`config.mk`:
```
export PLATFORM = ihp-sg13g2
export DESIGN_NAME = axil_reg_bank_flat
export DESIGN_NICKNAME = d
export VERILOG_FILES = /design/src/rtl/axil_pkg.sv /design/src/rtl/axi_lite.sv /design/src/rtl/axil_reg_bank.sv /design/src/flat_wrapper.sv
export SDC_FILE = /design/constraint.sdc
export NUM_CORES = 1
export LEC_CHECK = 0
export CAP_MARGIN = 20
export CORE_ASPECT_RATIO = 0.75
export CORE_MARGIN = 30
export CORE_UTILIZATION = 40
export CTS_CLUSTER_DIAMETER = 200
export CTS_CLUSTER_SIZE = 8
export DETAILED_ROUTE_END_ITERATION = 8
export DONT_BUFFER_PORTS = 1
export PLACE_DENSITY = 0.53
export SLEW_MARGIN = 40
export SYNTH_ARGS = -nofsm -noshare
export SYNTH_HDL_FRONTEND = slang
export SYNTH_SLANG_ARGS = --single-unit
```
`constraint.sdc`:
```
create_clock -name clk -period 2.8 [get_ports clk]
set_input_delay 0.14 -clock clk [delete_from_list [all_inputs] [get_ports clk]]
set_output_delay 0.14 -clock clk [all_outputs]
set_load 0.02 [all_outputs]
```
`src/rtl/axil_pkg.sv`:
```
// Shared AXI-Lite definitions: response codes, FSM state types and byte-lane merge.
package axil_pkg;

  localparam logic [1:0]  RESP_OKAY   = 2'b00;
  localparam logic [1:0]  RESP_SLVERR = 2'b10;
  localparam int unsigned DATA_MAX    = 64;

  typedef enum logic {WR_IDLE, WR_RESP} wr_state_t;
  typedef enum logic {RD_IDLE, RD_DATA} rd_state_t;

  // Sized for the widest supported bus; callers zero-extend and truncate.
  function automatic logic [DATA_MAX-1:0] strb_merge(
    input logic [DATA_MAX-1:0]   old_w,
    input logic [DATA_MAX-1:0]   new_w,
    input logic [DATA_MAX/8-1:0] strb
  );
    logic [DATA_MAX-1:0] res;
    res = old_w;
    for (int unsigned k = 0; k < DATA_MAX/8; k++) begin
      if (strb[k]) res[8*k +: 8] = new_w[8*k +: 8];
    end
    return res;
  endfunction

endpackage

```
`src/rtl/axi_lite.sv`:
```
// AXI-Lite bus bundle; address width equals data width.
interface axi_lite #(
  parameter int unsigned DATA_WIDTH = 32
);
  logic [DATA_WIDTH-1:0]   awaddr;
  logic [2:0]              awprot;
  logic                    awvalid;
  logic                    awready;
  logic [DATA_WIDTH-1:0]   wdata;
  logic [DATA_WIDTH/8-1:0] wstrb;
  logic                    wvalid;
  logic                    wready;
  logic [1:0]              bresp;
  logic                    bvalid;
  logic                    bready;
  logic [DATA_WIDTH-1:0]   araddr;
  logic [2:0]              arprot;
  logic                    arvalid;
  logic                    arready;
  logic [DATA_WIDTH-1:0]   rdata;
  logic [1:0]              rresp;
  logic                    rvalid;
  logic                    rready;

  modport master (
    output awaddr, awprot, awvalid, wdata, wstrb, wvalid, bready,
           araddr, arprot, arvalid, rready,
    input  awready, wready, bresp, bvalid, arready, rdata, rresp, rvalid
  );

  modport slave (
    input  awaddr, awprot, awvalid, wdata, wstrb, wvalid, bready,
           araddr, arprot, arvalid, rready,
    output awready, wready, bresp, bvalid, arready, rdata, rresp, rvalid
  );
endinterface

```
`src/rtl/axil_reg_bank.sv`:
```
// AXI-Lite control/status register bank with independent write and read FSMs.
// Optional: define AXIL_REG_BANK_W1C_EN to make read-only registers sticky
// (set from stat_i, cleared by writing 1s).
module axil_reg_bank
  import axil_pkg::*;
#(
  parameter int unsigned         DATA_WIDTH = 32,
  parameter int unsigned         NUM_REGS   = 16,
  parameter logic [NUM_REGS-1:0] RO_MASK    = '0
) (
  input  logic                           clk,
  input  logic                           rst,
  axi_lite.slave                         s_axil,
  output logic [NUM_REGS*DATA_WIDTH-1:0] ctrl_o,
  output logic [NUM_REGS-1:0]            wr_pulse_o,
  input  logic [NUM_REGS*DATA_WIDTH-1:0] stat_i
);

  localparam int unsigned BYTES    = DATA_WIDTH / 8;
  localparam int unsigned ADDR_LSB = $clog2(BYTES);
  localparam int unsigned IDX_W    = $clog2(NUM_REGS);

  wr_state_t             wr_state_q, wr_state_d;
  logic                  aw_held_q, aw_held_d, w_held_q, w_held_d;
  logic                  awready_q, awready_d, wready_q, wready_d;
  logic                  bvalid_q, bvalid_d;
  logic [1:0]            bresp_q, bresp_d;
  logic [DATA_WIDTH-1:0] awaddr_q, awaddr_d, wdata_q, wdata_d;
  logic [BYTES-1:0]      wstrb_q, wstrb_d;
  logic [DATA_WIDTH-1:0] regs_q [NUM_REGS];
  logic [DATA_WIDTH-1:0] regs_d [NUM_REGS];
  logic [NUM_REGS-1:0]   wr_pulse_q, wr_pulse_d;

  rd_state_t             rd_state_q, rd_state_d;
  logic                  arready_q, arready_d, rvalid_q, rvalid_d;
  logic [1:0]            rresp_q, rresp_d;
  logic [DATA_WIDTH-1:0] rdata_q, rdata_d;

  logic [DATA_WIDTH-1:0] stat_w [NUM_REGS];
  logic [IDX_W-1:0]      wr_idx, rd_idx;
  logic                  wr_in_range, rd_in_range;
  logic                  unused_prot;

  assign unused_prot = ^{s_axil.awprot, s_axil.arprot};

  assign wr_idx      = awaddr_q[ADDR_LSB +: IDX_W];
  assign wr_in_range = (awaddr_q >> (ADDR_LSB + IDX_W)) == '0;
  assign rd_idx      = s_axil.araddr[ADDR_LSB +: IDX_W];
  assign rd_in_range = (s_axil.araddr >> (ADDR_LSB + IDX_W)) == '0;

  for (genvar g = 0; g < NUM_REGS; g++) begin : g_slice
    assign stat_w[g]                           = stat_i[g*DATA_WIDTH +: DATA_WIDTH];
    assign ctrl_o[g*DATA_WIDTH +: DATA_WIDTH] = regs_q[g];
  end

  // Write path: collect AW and W independently, commit once both are held.
  always_comb begin
    wr_state_d = wr_state_q;
    aw_held_d  = aw_held_q;
    w_held_d   = w_held_q;
    awaddr_d   = awaddr_q;
    wdata_d    = wdata_q;
    wstrb_d    = wstrb_q;
    bvalid_d   = bvalid_q;
    bresp_d    = bresp_q;
    regs_d     = regs_q;
    wr_pulse_d = '0;
    unique case (wr_state_q)
      WR_IDLE: begin
        if (aw_held_q && w_held_q) begin
          aw_held_d  = 1'b0;
          w_held_d   = 1'b0;
          wr_state_d = WR_RESP;
          bvalid_d   = 1'b1;
          if (!wr_in_range) begin
            bresp_d = RESP_SLVERR;
          end else if (RO_MASK[wr_idx]) begin
`ifdef AXIL_REG_BANK_W1C_EN
            regs_d[wr_idx] = regs_q[wr_idx] &
              ~DATA_WIDTH'(strb_merge('0, DATA_MAX'(wdata_q), (DATA_MAX/8)'(wstrb_q)));
            wr_pulse_d[wr_idx] = 1'b1;
            bresp_d            = RESP_OKAY;
`else
            bresp_d = RESP_SLVERR;
`endif
          end else begin
            regs_d[wr_idx] = DATA_WIDTH'(strb_merge(DATA_MAX'(regs_q[wr_idx]),
              DATA_MAX'(wdata_q), (DATA_MAX/8)'(wstrb_q)));
            wr_pulse_d[wr_idx] = 1'b1;
            bresp_d            = RESP_OKAY;
          end
        end else begin
          if (s_axil.awvalid && awready_q) begin
            awaddr_d  = s_axil.awaddr;
            aw_held_d = 1'b1;
          end
          if (s_axil.wvalid && wready_q) begin
            wdata_d  = s_axil.wdata;
            wstrb_d  = s_axil.wstrb;
            w_held_d = 1'b1;
          end
        end
      end
      WR_RESP: begin
        if (s_axil.bready) begin
          wr_state_d = WR_IDLE;
          bvalid_d   = 1'b0;
        end
      end
      default: wr_state_d = WR_IDLE;
    endcase
`ifdef AXIL_REG_BANK_W1C_EN
    // Status set is applied after the clear so a simultaneous set wins.
    for (int unsigned i = 0; i < NUM_REGS; i++) begin
      if (RO_MASK[i]) regs_d[i] = regs_d[i] | stat_w[i];
    end
`endif
    awready_d = (wr_state_d == WR_IDLE) && !aw_held_d;
    wready_d  = (wr_state_d == WR_IDLE) && !w_held_d;
  end

  // Read path: capture data and response at AR acceptance, hold until rready.
  always_comb begin
    rd_state_d = rd_state_q;
    rvalid_d   = rvalid_q;
    rdata_d    = rdata_q;
    rresp_d    = rresp_q;
    unique case (rd_state_q)
      RD_IDLE: begin
        if (s_axil.arvalid && arready_q) begin
          rd_state_d = RD_DATA;
          rvalid_d   = 1'b1;
          if (!rd_in_range) begin
            rdata_d = '0;
            rresp_d = RESP_SLVERR;
          end else begin
            rresp_d = RESP_OKAY;
`ifdef AXIL_REG_BANK_W1C_EN
            rdata_d = regs_q[rd_idx];
`else
            rdata_d = RO_MASK[rd_idx] ? stat_w[rd_idx] : regs_q[rd_idx];
`endif
          end
        end
      end
      RD_DATA: begin
        if (s_axil.rready) begin
          rd_state_d = RD_IDLE;
          rvalid_d   = 1'b0;
        end
      end
      default: rd_state_d = RD_IDLE;
    endcase
    arready_d = (rd_state_d == RD_IDLE);
  end

  // State and registered outputs for both FSMs.
  always_ff @(posedge clk) begin
    if (rst) begin
      wr_state_q <= WR_IDLE;
      aw_held_q  <= 1'b0;
      w_held_q   <= 1'b0;
      awready_q  <= 1'b0;
      wready_q   <= 1'b0;
      bvalid_q   <= 1'b0;
      bresp_q    <= '0;
      awaddr_q   <= '0;
      wdata_q    <= '0;
      wstrb_q    <= '0;
      wr_pulse_q <= '0;
      for (int unsigned i = 0; i < NUM_REGS; i++) regs_q[i] <= '0;
      rd_state_q <= RD_IDLE;
      arready_q  <= 1'b0;
      rvalid_q   <= 1'b0;
      rresp_q    <= '0;
      rdata_q    <= '0;
    end else begin
      wr_state_q <= wr_state_d;
      aw_held_q  <= aw_held_d;
      w_held_q   <= w_held_d;
      awready_q  <= awready_d;
      wready_q   <= wready_d;
      bvalid_q   <= bvalid_d;
      bresp_q    <= bresp_d;
      awaddr_q   <= awaddr_d;
      wdata_q    <= wdata_d;
      wstrb_q    <= wstrb_d;
      wr_pulse_q <= wr_pulse_d;
      regs_q     <= regs_d;
      rd_state_q <= rd_state_d;
      arready_q  <= arready_d;
      rvalid_q   <= rvalid_d;
      rresp_q    <= rresp_d;
      rdata_q    <= rdata_d;
    end
  end

  assign s_axil.awready = awready_q;
  assign s_axil.wready  = wready_q;
  assign s_axil.bvalid  = bvalid_q;
  assign s_axil.bresp   = bresp_q;
  assign s_axil.arready = arready_q;
  assign s_axil.rvalid  = rvalid_q;
  assign s_axil.rresp   = rresp_q;
  assign s_axil.rdata   = rdata_q;
  assign wr_pulse_o     = wr_pulse_q;

endmodule

```
`src/flat_wrapper.sv`:
```
// flat-port wrapper written by rule: the top's interface ports become plain ports
module axil_reg_bank_flat import axil_pkg::*;
#(
  parameter int unsigned         DATA_WIDTH = 32,
  parameter int unsigned         NUM_REGS   = 16,
  parameter logic [NUM_REGS-1:0] RO_MASK    = '0
)
  (clk, rst, ctrl_o, wr_pulse_o, stat_i, s_axil_awaddr, s_axil_awprot, s_axil_awvalid, s_axil_wdata, s_axil_wstrb, s_axil_wvalid, s_axil_bready, s_axil_araddr, s_axil_arprot, s_axil_arvalid, s_axil_rready, s_axil_awready, s_axil_wready, s_axil_bresp, s_axil_bvalid, s_axil_arready, s_axil_rdata, s_axil_rresp, s_axil_rvalid);
  axi_lite #(.DATA_WIDTH(DATA_WIDTH)) s_axil_i ();
  input  logic clk;
  input  logic rst;
  output logic [NUM_REGS*DATA_WIDTH-1:0] ctrl_o;
  output logic [NUM_REGS-1:0] wr_pulse_o;
  input  logic [NUM_REGS*DATA_WIDTH-1:0] stat_i;
  input wire logic [$bits(s_axil_i.awaddr)-1:0] s_axil_awaddr;
  input wire logic [$bits(s_axil_i.awprot)-1:0] s_axil_awprot;
  input wire logic [$bits(s_axil_i.awvalid)-1:0] s_axil_awvalid;
  input wire logic [$bits(s_axil_i.wdata)-1:0] s_axil_wdata;
  input wire logic [$bits(s_axil_i.wstrb)-1:0] s_axil_wstrb;
  input wire logic [$bits(s_axil_i.wvalid)-1:0] s_axil_wvalid;
  input wire logic [$bits(s_axil_i.bready)-1:0] s_axil_bready;
  input wire logic [$bits(s_axil_i.araddr)-1:0] s_axil_araddr;
  input wire logic [$bits(s_axil_i.arprot)-1:0] s_axil_arprot;
  input wire logic [$bits(s_axil_i.arvalid)-1:0] s_axil_arvalid;
  input wire logic [$bits(s_axil_i.rready)-1:0] s_axil_rready;
  output wire logic [$bits(s_axil_i.awready)-1:0] s_axil_awready;
  output wire logic [$bits(s_axil_i.wready)-1:0] s_axil_wready;
  output wire logic [$bits(s_axil_i.bresp)-1:0] s_axil_bresp;
  output wire logic [$bits(s_axil_i.bvalid)-1:0] s_axil_bvalid;
  output wire logic [$bits(s_axil_i.arready)-1:0] s_axil_arready;
  output wire logic [$bits(s_axil_i.rdata)-1:0] s_axil_rdata;
  output wire logic [$bits(s_axil_i.rresp)-1:0] s_axil_rresp;
  output wire logic [$bits(s_axil_i.rvalid)-1:0] s_axil_rvalid;
  assign s_axil_i.awaddr = s_axil_awaddr;
  assign s_axil_i.awprot = s_axil_awprot;
  assign s_axil_i.awvalid = s_axil_awvalid;
  assign s_axil_i.wdata = s_axil_wdata;
  assign s_axil_i.wstrb = s_axil_wstrb;
  assign s_axil_i.wvalid = s_axil_wvalid;
  assign s_axil_i.bready = s_axil_bready;
  assign s_axil_i.araddr = s_axil_araddr;
  assign s_axil_i.arprot = s_axil_arprot;
  assign s_axil_i.arvalid = s_axil_arvalid;
  assign s_axil_i.rready = s_axil_rready;
  assign s_axil_awready = s_axil_i.awready;
  assign s_axil_wready = s_axil_i.wready;
  assign s_axil_bresp = s_axil_i.bresp;
  assign s_axil_bvalid = s_axil_i.bvalid;
  assign s_axil_arready = s_axil_i.arready;
  assign s_axil_rdata = s_axil_i.rdata;
  assign s_axil_rresp = s_axil_i.rresp;
  assign s_axil_rvalid = s_axil_i.rvalid;
  axil_reg_bank #(.DATA_WIDTH(DATA_WIDTH), .NUM_REGS(NUM_REGS), .RO_MASK(RO_MASK)) u_core (.clk(clk), .rst(rst), .s_axil(s_axil_i), .ctrl_o(ctrl_o), .wr_pulse_o(wr_pulse_o), .stat_i(stat_i));
endmodule
```
==> run_results.csv, run 1 <==
group,metric,value,unit
route,vias,30157,
clock_network,root_buffer,"buf_16",
global_route,grt_max_degree,639,
timing,drv_slew,0,
route,avgRoutedWirePerCell,54.0,um
placed_design,io_buffers,0,
run_status,violations,"max-capacitance violations, max-fanout violations",
floorplan,num_rows,93,
global_route,antenna_found_initial,0,
setup_path,required,3010,ps
power_and_ir_drop,p_per_area,292,mW/mm^2
timing,rsz0062_at_grt,"false",
route,drtIter0Drc,2062,
power_and_ir_drop,combPwrFrac,6.9,%
floorplan,dieArea,0.220,sq mm
timing,finClkSkew,10.6,ps
setup_path,worstPathBufferInverterCount,2,
placed_design,detailedPlacementHpwl,176000,um
finish,nFillCells,9729,
clock_network,postCtsResizedCells,0,
timing,tightest_slew,2080,ps
route,drc,0,
logic_synthesis,yosysWarnings,1,
route,finalWirelength,234000,um
setup_path,crit_chain,"nand3b_1 -> nor4_2 -> nand4_1 -> buf_1 -> buf_1 -> nand3b_1 -> o21ai_1",
placed_design,gp_congestion,0.582,
timing,hold_viol_final,0,
clock_network,cts_max_level,4,
global_route,grt_first_pass_wirelength,308000,um
logic_synthesis,ys_seq_area_share,46.7,%
setup_path,crit_type,"reg2reg",
power_and_ir_drop,p_sw_share,16.8,%
power_and_ir_drop,ir_drop,5.21,mV
setup_path,critPathMaxFanout,8,
clock_network,cts_buffers,97,
logic_synthesis,synth_cells,3486,
setup_path,slowest_delay,710,ps
logic_synthesis,ys_types,33,
timing,drv_fanout,2,
clock_network,clock_sinks,637,
route,drtAntennaViolNets,0,
timing,fin_setup_tns,0,ps
setup_path,path_depth,7,
timing,hold_slack,54.2,ps
power_and_ir_drop,p_switching,0.00368,W
global_route,grt_pass1_vias,29750,
clock_network,tritoncts,"built",
setup_path,worstSetupEndpointType,"flip-flop",
placed_design,dpl_cell_area,0.0689,sq mm
global_route,track_usage,13.2,%
timing,fmax,0.402,GHz
finish,area_growth,12.1,%
clock_network,clock_latency,350,ps
floorplan,die_w,532,um
setup_path,crit_path_end,"u_core.ctrl_o[45]",
power_and_ir_drop,share_seq_of_total_power,56.7,%
floorplan,io_pins,1194,
route,routed_via_density,6.98,
timing,slew_headroom,17.0,%
timing,min_period_over_period,88.8,%
finish,drive_above_1_share,4.56,%
floorplan,die_h,414,um
setup_path,startpoint,"u_core.wr_state_q",
setup_path,critPathTopFamily,"simple AND/OR/NAND/NOR gates",
setup_path,reg2reg_from,"u_core.wr_state_q",
power_and_ir_drop,internal_power,0.0182,W
logic_synthesis,avgSynthCellArea,19.2,sq um
finish,final_area,0.0750,sq mm
setup_path,critPathSlowestCell,"nand4_1",
floorplan,n_tap_cell,0,
power_and_ir_drop,p_leak,6050,nW
logic_synthesis,netlist_area,0.0669,sq mm
timing,setup_viol,0,
global_route,grt_overflow,0,
hold_path,hold_path.class,"in2reg",
setup_path,worstRegToRegCells,7,
setup_path,r2r_slack,310,ps
logic_synthesis,ys_ff_latch,637,
finish,final_core_util,45.2,%
power_and_ir_drop,power.share.clock,36.4,%
route,dr.pass1.iters,5,
floorplan,initial_core_util,40.3,%
setup_path,timing.rr.end,"u_core.ctrl_o[45]",
clock_network,path_clk_slew,30,ps
finish,diodes,0,
setup_path,critPathArrivalTime,2700,ps
power_and_ir_drop,finalPower,0.0219,W
finish,nNetsFinal,4947,
logic_synthesis,ys.flop_type,"dfrbpq_1",
floorplan,core_area,0.166,sq mm
run_status,status,"complete, but fails checks",
timing,fin_crit,2490,ps
setup_path,start_kind,"flip-flop",
clock_network,clockBufferDepth,3,
run,maxCapViolations,1,
## kinds of logic after synthesis
kind of cell | share of synthesized area, %
muxes | 13.3
AOI/OAI and AO/OA | 11.9
and+or+nand+nor | 18.4
buffers and inverters | 9.62
other | 0.0217
DFF | 46.7
## cell type report
type	instances	area, sq um	share of cell area [%]
Timing Repair Buffer	549	5100	6.80
Clock buffer	98	4420	5.90
Multi-Input combinational cell	2328	29200	39.0
Tie cell	639	4640	6.19
Inverter	70	381	0.508
Sequential cell	637	31200	41.6
## cells in the final DEF, fill, tap and decap left out, drive strengths merged, types with 3 or more instances in the layout
cell / netlist / layout
a21o: 12 / 12
a21oi: 131 / 131
a221oi: 40 / 40
a22oi: 36 / 36
and2: 7 / 7
buf: 449 / 565
dfrbpq: 637 / 637
dlygate4sd3: 0 / 82
inv: 70 / 70
mux2: 124 / 124
mux4: 175 / 175
nand2: 344 / 344
nand2b: 39 / 39
nand3: 21 / 21
nand3b: 547 / 547
nand4: 42 / 42
nor2: 63 / 63
nor2b: 48 / 48
nor3: 20 / 20
nor4: 40 / 40
o21ai: 624 / 624
or2: 3 / 3
or4: 8 / 8
tiehi: 1 / 637
## worst min path at each step
stage                       from                      end  slack [ps]  depth (start not counted)
2_1_floorplan  s_axil_awaddr[10]      u_core.awaddr_q[10]         250                          2
4_1_cts                      rst      u_core.awaddr_q[28]           2                          1
5_1_grt         s_axil_araddr[3]  u_core.s_axil.rdata[14]          40                          4
6_report        s_axil_araddr[3]  u_core.s_axil.rdata[22]          50                          4
3_3_place_gp   s_axil_awaddr[26]      u_core.awaddr_q[26]         250                          2
3_5_place_dp    s_axil_awaddr[6]       u_core.awaddr_q[6]         250                          2
## flip-flops by register name (all words and copies together) (netlist names), 4 cells and up
signal               cells
u_core.wr_pulse_o       16
u_core.s_axil.rdata     32
u_core.awaddr_q         30
u_core.wstrb_q           4
u_core.wdata_q          32
u_core.ctrl_o          512
## power by group through the flow
stage	Combinational (W)	Sequential [W]	Clock, W
finish	0.00151	0.0124	0.00797
global route	0.00168	0.0124	0.00831
CTS	0.00137	0.0124	0.00798
detailed placement	0.00130	0.0125	0
global placement	0.00124	0.0125	0
floorplan	0.00107	0.0125	0
## synth_stat cells, drive strengths merged (42+ instances only)
master  count  area, sq um
o21ai     624         5660
nor2       63          468
nor2b      48          435
dfrbpq    637        31200
inv        70          381
nand2     344         2500
nand3b    547         6950
mux4      175         6670
mux2      124         2250
buf       449         6050
a21oi     131         1190
nand4      42          457
## stage by stage
stage	instances	worst slack, ps
after floorplan	4123	1450
after global placement	4108	327
after detailed placement	4109	307
after CTS	4288	316
after global routing	4321	9.72
final	4321	314
## layer usage
metal | routed length, um | vias to the layer above | global-route usage [%]
Metal1 | - | 14313 | -
Metal2 | 111000 | 14954 | 29.3
Metal3 | 115000 | 873 | 23.6
Metal4 | 7290 | 17 | 0.267
Metal5 | 192 | - | 0.00921
## tightest hold or removal path: stages
cell	delay, ps
o21ai_1	40
a221oi_1	40
a221oi_1	70
o21ai_1	60
## what timing repair did
action	CTS	global route
endpoints found under the hold margin	77	4
setup buffers	0	0
hold buffers	81	1
No activity file was read; power rests on OpenSTA's default activity.
==> run 2: changes to the inputs <==
==> constraint.sdc (replaced) <==
create_clock -name clk -period 2.85 [get_ports clk]
set_input_delay 0.1425 -clock clk [delete_from_list [all_inputs] [get_ports clk]]
set_output_delay 0.1425 -clock clk [all_outputs]
set_load 0.005 [all_outputs]
==> run_results.csv, run 2 (synthesis results as in run 1) <==
group,metric,value,unit
floorplan,core_area,0.166,sq mm
setup_path,required,3070,ps
finish,diodes,0,
setup_path,critPathSlowestCell,"nand2b_1",
route,drtAntennaViolNets,0,
floorplan,n_tap_cell,0,
clock_network,clock_latency,350,ps
setup_path,path_depth,10,
setup_path,startpoint,"u_core.awaddr_q[4]",
timing,fin_crit,2540,ps
floorplan,die_h,414,um
timing,min_period_over_period,89.0,%
floorplan,num_rows,93,
hold_path,hold_path_depth,1,
route,finalWirelength,237000,um
finish,drive_above_1_share,4.09,%
timing,tightest_slew,1080,ps
placed_design,detailedPlacementHpwl,176000,um
setup_path,critPathArrivalTime,2760,ps
placed_design,io_buffers,0,
setup_path,crit_type,"reg2reg",
route,drc,0,
timing,drv_fanout,1,
finish,final_cells,4372,
run_status,violations,"negative hold slack, max-fanout violations",
setup_path,slowest_delay,320,ps
route,avgRoutedWirePerCell,54.3,um
global_route,grt_max_degree,377,
placed_design,placed_cells,4085,
clock_network,tritoncts,"built",
setup_path,start_kind,"flip-flop",
setup_path,worstSetupEndpointType,"flip-flop",
global_route,grt_first_pass_wirelength,309000,um
global_route,gr-max-usage-layer,"Metal2",
placed_design,dp_slack,99.0,ps
setup_path,critPathMaxFanout,8,
setup_path,worstRegToRegCells,10,
hold_path,hold_path.class,"in2reg",
finish,largest_reg_flops,512,
clock_network,path_clk_slew,30,ps
global_route,track_usage,13.2,%
timing,setup_slack,314,ps
setup_path,reg2reg_from,"u_core.awaddr_q[4]",
power_and_ir_drop,ir_drop,13.8,mV
power_and_ir_drop,p_leak,6030,nW
global_route,globalRoutemetal3Util,23.6,%
global_route,metal2_usage,29.3,%
setup_path,crit_top_cell,"buf_1",
global_route,metal4_usage,0.299,%
global_route,grt_overflow,0,
hold_path,min-delay-start,"rst",
clock_network,cts_setup_buffers,0,
timing,setup_viol,0,
route,vias,30729,
timing,rsz0062_at_grt,"false",
timing,drv_slew,0,
clock_network,root_buffer,"buf_16",
floorplan,io_pins,1194,
floorplan,initial_core_util,40.3,%
timing,slew_headroom,56.7,%
floorplan,dieArea,0.220,sq mm
timing,hold_slack,-73.3,ps
finish,final_core_util,45.4,%
global_route,grt_pass1_vias,29831,
run_status,status,"complete, but fails checks",
run,maxCapViolations,0,
route,routed_via_density,7.03,
setup_path,worstPathBufferInverterCount,5,
timing,fmax,0.394,GHz
timing,finClkSkew,7.37,ps
clock_network,cts_buffers,97,
floorplan,die_w,532,um
placed_design,gp_congestion,0.585,
timing,hold_viol_final,3,
finish,area_growth,12.7,%
global_route,antenna_found_initial,4,
setup_path,crit_chain,"buf_1 -> nor2b_1 -> buf_1 -> nand2b_1 -> buf_1 -> o21ai_1 -> nor4_1 -> buf_1 -> buf_1 -> o21ai_1",
clock_network,clockBufferDepth,3,
clock_network,cts_max_level,4,
route,dr.pass1.iters,5,
timing,fin_setup_tns,0,ps
finish,final_cell_mix,"dfrbpq_1 (637), tiehi (637), o21ai_1 (624), nand3b_1 (547), buf_1 (435)",
setup_path,critPathTopFamily,"buffers and inverters",
finish,nNetsFinal,4998,
power_and_ir_drop,p_per_area,285,mW/mm^2
clock_network,clock_sinks,637,
route,drtIter0Drc,1969,
## run 2: changes by cell type in the layout (fill, tap and decap cells not counted)
cell,before,now
buf_4,20,12
nor2b_1,48,47
dlygate4sd3_1,82,97
buf_1,380,435
buf_8,8,5
buf_2,60,52
nor2b_2,0,1
## run 2: final cells by class
class                   instances  area (sq um)
repair buffers                600          5480
multi-input cells            2328         29200
clock buffers                  98          4420
inverters                      70           381
flip-flops and latches        637         31200
tie cells                     639          4640
fillers                      9660         90500
## run 2: where the power goes
group          internal (W)  switching, W
registers            0.0122     0.0000289
clock network       0.00497       0.00290
logic              0.000632      0.000722
## run 2: through the flow
step | total power [W] | hold WS, ps | area [sq um]
6_report | 0.0214 | -73.3 | 75300
5_1_grt | 0.0219 | 28.4 | 75300
4_1_cts | 0.0215 | 2.49 | 74700
3_5_place_dp | 0.0136 | 253 | 68700
3_3_place_gp | 0.0135 | 252 | 68600
2_1_floorplan | 0.0133 | 248 | 71500
## run 2: final timing paths
path                        end  slack (ps)
max          u_core.ctrl_o[417]         310
min           u_core.wdata_q[8]         -70
max reg2reg  u_core.ctrl_o[417]         310
min reg2reg   u_core.wdata_q[8]         300
## run 2: per-layer routing
| metal | part of all wire, % | routed length [um] |
|---|---|---|
| Metal3 | 49 | 116000 |
| Metal4 | 3.6 | 8470 |
| Metal2 | 47 | 112000 |
| Metal5 | 0.21 | 508 |
## run 2: worst register-to-register path: stages (launching register included)
cell and delay, ps:
dfrbpq_1 290, buf_1 300, nor2b_1 190, buf_1 180, nand2b_1 320, buf_1 230
o21ai_1 90, nor4_1 250, buf_1 240, buf_1 220, o21ai_1 100
## run 2: timing repair
action | CTS | global route
hold buffers | 96 | 1
resized for setup | 0 | 1
endpoints found under the setup margin | 0 | 19
hold endpoints to repair | 80 | 1
==> run 3: changes to the inputs <==
--- a/config.mk
+++ b/config.mk
@@ -9,11 +9,11 @@
 export CORE_ASPECT_RATIO = 0.75
 export CORE_MARGIN = 30
 export CORE_UTILIZATION = 40
-export CTS_CLUSTER_DIAMETER = 200
+export CTS_CLUSTER_DIAMETER = 50
 export CTS_CLUSTER_SIZE = 8
 export DETAILED_ROUTE_END_ITERATION = 8
 export DONT_BUFFER_PORTS = 1
-export PLACE_DENSITY = 0.53
+export PLACE_DENSITY = 0.61
 export SLEW_MARGIN = 40
 export SYNTH_ARGS = -nofsm -noshare
 export SYNTH_HDL_FRONTEND = slang
==> run_results.csv, run 3 (synthesis results as in run 1) <==
group,metric,value,unit
run_status,status,"complete, but fails checks",
run_status,violations,"max-fanout violations",
finish,largest_reg_flops,512,
setup_path,critPathTopFamily,"simple AND/OR/NAND/NOR gates",
setup_path,crit_path_end,"u_core.ctrl_o[252]",
global_route,grt_max_degree,598,
finish,drive_above_1_share,6.24,%
route,routed_via_density,6.97,
clock_network,clock_latency,370,ps
finish,nNetsFinal,5042,
floorplan,die_w,532,um
power_and_ir_drop,combPwrFrac,5.5,%
placed_design,detailedPlacementHpwl,174000,um
power_and_ir_drop,share_seq_of_total_power,49.8,%
clock_network,cts_max_level,4,
setup_path,crit_top_cell,"buf_1",
power_and_ir_drop,p_per_area,315,mW/mm^2
floorplan,core_area,0.166,sq mm
clock_network,path_clk_slew,20,ps
power_and_ir_drop,power.share.clock,44.7,%
timing,hold_viol_final,0,
setup_path,critPathArrivalTime,2680,ps
timing,drv_slew,0,
global_route,grt_overflow,0,
setup_path,worstSetupEndpointType,"flip-flop",
setup_path,worstRegToRegCells,8,
route,route.metal3.wl,117000,um
clock_network,clockBufferDepth,3,
global_route,grt_pass1_vias,29514,
finish,final_core_util,47.0,%
setup_path,critPathSlowestCell,"nor4_2",
setup_path,startpoint,"u_core.wr_state_q",
clock_network,clock_sinks,637,
clock_network,cts_buffers,122,
power_and_ir_drop,ir_drop,13.2,mV
clock_network,hold_buffers,71,
setup_path,crit_type,"reg2reg",
setup_path,worstPathBufferInverterCount,3,
timing,finClkSkew,15.4,ps
route,drtAntennaViolNets,0,
placed_design,gp_congestion,0.602,
clock_network,postCtsResizedCells,0,
clock_network,cts_setup_buffers,0,
power_and_ir_drop,internal_power,0.0203,W
global_route,track_usage,13.0,%
timing,min_period_over_period,86.3,%
timing,rsz0062_at_grt,"false",
timing,fin_crit,2460,ps
setup_path,reg2reg_from,"u_core.wr_state_q",
power_and_ir_drop,p_leak,5940,nW
floorplan,dieArea,0.220,sq mm
hold_path,hold_path.class,"in2reg",
setup_path,start_kind,"flip-flop",
timing,tightest_slew,856,ps
floorplan,initial_core_util,40.3,%
global_route,grt_first_pass_wirelength,305000,um
setup_path,r2r_slack,390,ps
floorplan,num_rows,93,
timing,slew_headroom,65.9,%
route,metal2_length,107000,um
route,dr.pass1.iters,5,
setup_path,crit_chain,"nand3b_1 -> nor4_2 -> buf_1 -> nand4_1 -> buf_1 -> buf_1 -> nand3b_1 -> o21ai_1",
power_and_ir_drop,p_sw_share,17.3,%
route,drc,0,
clock_network,tritoncts,"built",
timing,setup_viol,0,
route,finalWirelength,234000,um
finish,area_growth,16.5,%
route,vias,31277,
clock_network,root_buffer,"buf_16",
floorplan,n_tap_cell,0,
finish,diodes,0,
power_and_ir_drop,p_switching,0.00423,W
timing,fmax,0.407,GHz
timing,fin_setup_tns,0,ps
floorplan,io_pins,1194,
setup_path,critPathMaxFanout,8,
route,drtIter0Drc,2250,
route,avgRoutedWirePerCell,52.1,um
setup_path,timing.rr.end,"u_core.ctrl_o[252]",
placed_design,io_buffers,0,
setup_path,required,3080,ps
route,wl_metal4,9450,um
finish,final_cell_mix,"dfrbpq_1 (637), tiehi (637), o21ai_1 (624), nand3b_1 (547), buf_1 (463)",
floorplan,die_h,414,um
timing,drv_fanout,2,
hold_path,hold_path_depth,4,
run,maxCapViolations,0,
setup_path,slowest_delay,500,ps
global_route,antenna_found_initial,1,
setup_path,path_depth,8,
==> run 3: cell types whose count changed in the layout (fill, tap and decap cells not counted) <==
cell           before  now
buf_8               5   22
nor2b_1            47   48
inv_1              70   84
buf_16             97  139
buf_4              12   14
inv_4               0   14
buf_2              52   62
buf_1             435  463
dlygate4sd3_1      97   71
nor2b_2             1    0
inv_2               0   17
==> run 3: power groups by stage <==
stage	registers, W	logic (W)	clock network [W]
floorplan	0.0123	0.00105	0
global placement	0.0123	0.00123	0
detailed placement	0.0123	0.00133	0
CTS	0.0122	0.00139	0.0109
global route	0.0122	0.00147	0.0113
finish	0.0122	0.00136	0.0110
==> run 3: how the worst min path moves through the flow <==
| stage | startpoint | endpoint |
|---|---|---|
| after global routing | s_axil_araddr[2] | u_core.s_axil.rdata[22] |
| after floorplan | s_axil_awaddr[10] | u_core.awaddr_q[10] |
| after CTS | s_axil_arvalid | u_core.s_axil.rvalid |
| final | s_axil_araddr[3] | u_core.s_axil.rdata[25] |
| after detailed placement | rst | u_core.wdata_q[13] |
| after global placement | s_axil_wdata[13] | u_core.wdata_q[13] |
==> run 3: per-stage QoR <==
stage          worst slack [ps]  instance area [sq um]  power (W)  hold WS, ps  instances
2_1_floorplan              1500                  71500     0.0133          248       4123
3_3_place_gp                446                  68900     0.0135          253       4111
6_report                    390                  77900     0.0245         54.6       4490
4_1_cts                     440                  77100     0.0245         24.4       4380
3_5_place_dp                294                  69000     0.0136          219       4112
5_1_grt                     250                  77900     0.0250         39.7       4490
==> run 3: tightest hold or removal path, delay by kind of cell <==
| kind | cells | cell delay, ps |
|---|---|---|
| AO/OA/AOI/OAI | 4 | 210 |
==> run 3: area by class of cell <==
| class | instances | area, sq um |
|---|---|---|
| Inverter | 70 | 381 |
| Fill cell | 9511 | 88000 |
| Multi-Input combinational cell | 2328 | 29200 |
| Clock buffer | 152 | 6610 |
| Tie cell | 639 | 4640 |
| Sequential cell | 637 | 31200 |
| Clock inverter | 45 | 352 |
| Timing Repair Buffer | 619 | 5500 |
==> run 3: routing by layer <==
layer	GRT usage, %	part of all wire [%]
Metal4	0.498	4.0
Metal2	28.0	46
Metal3	23.7	50
Metal5	0.00921	0.25
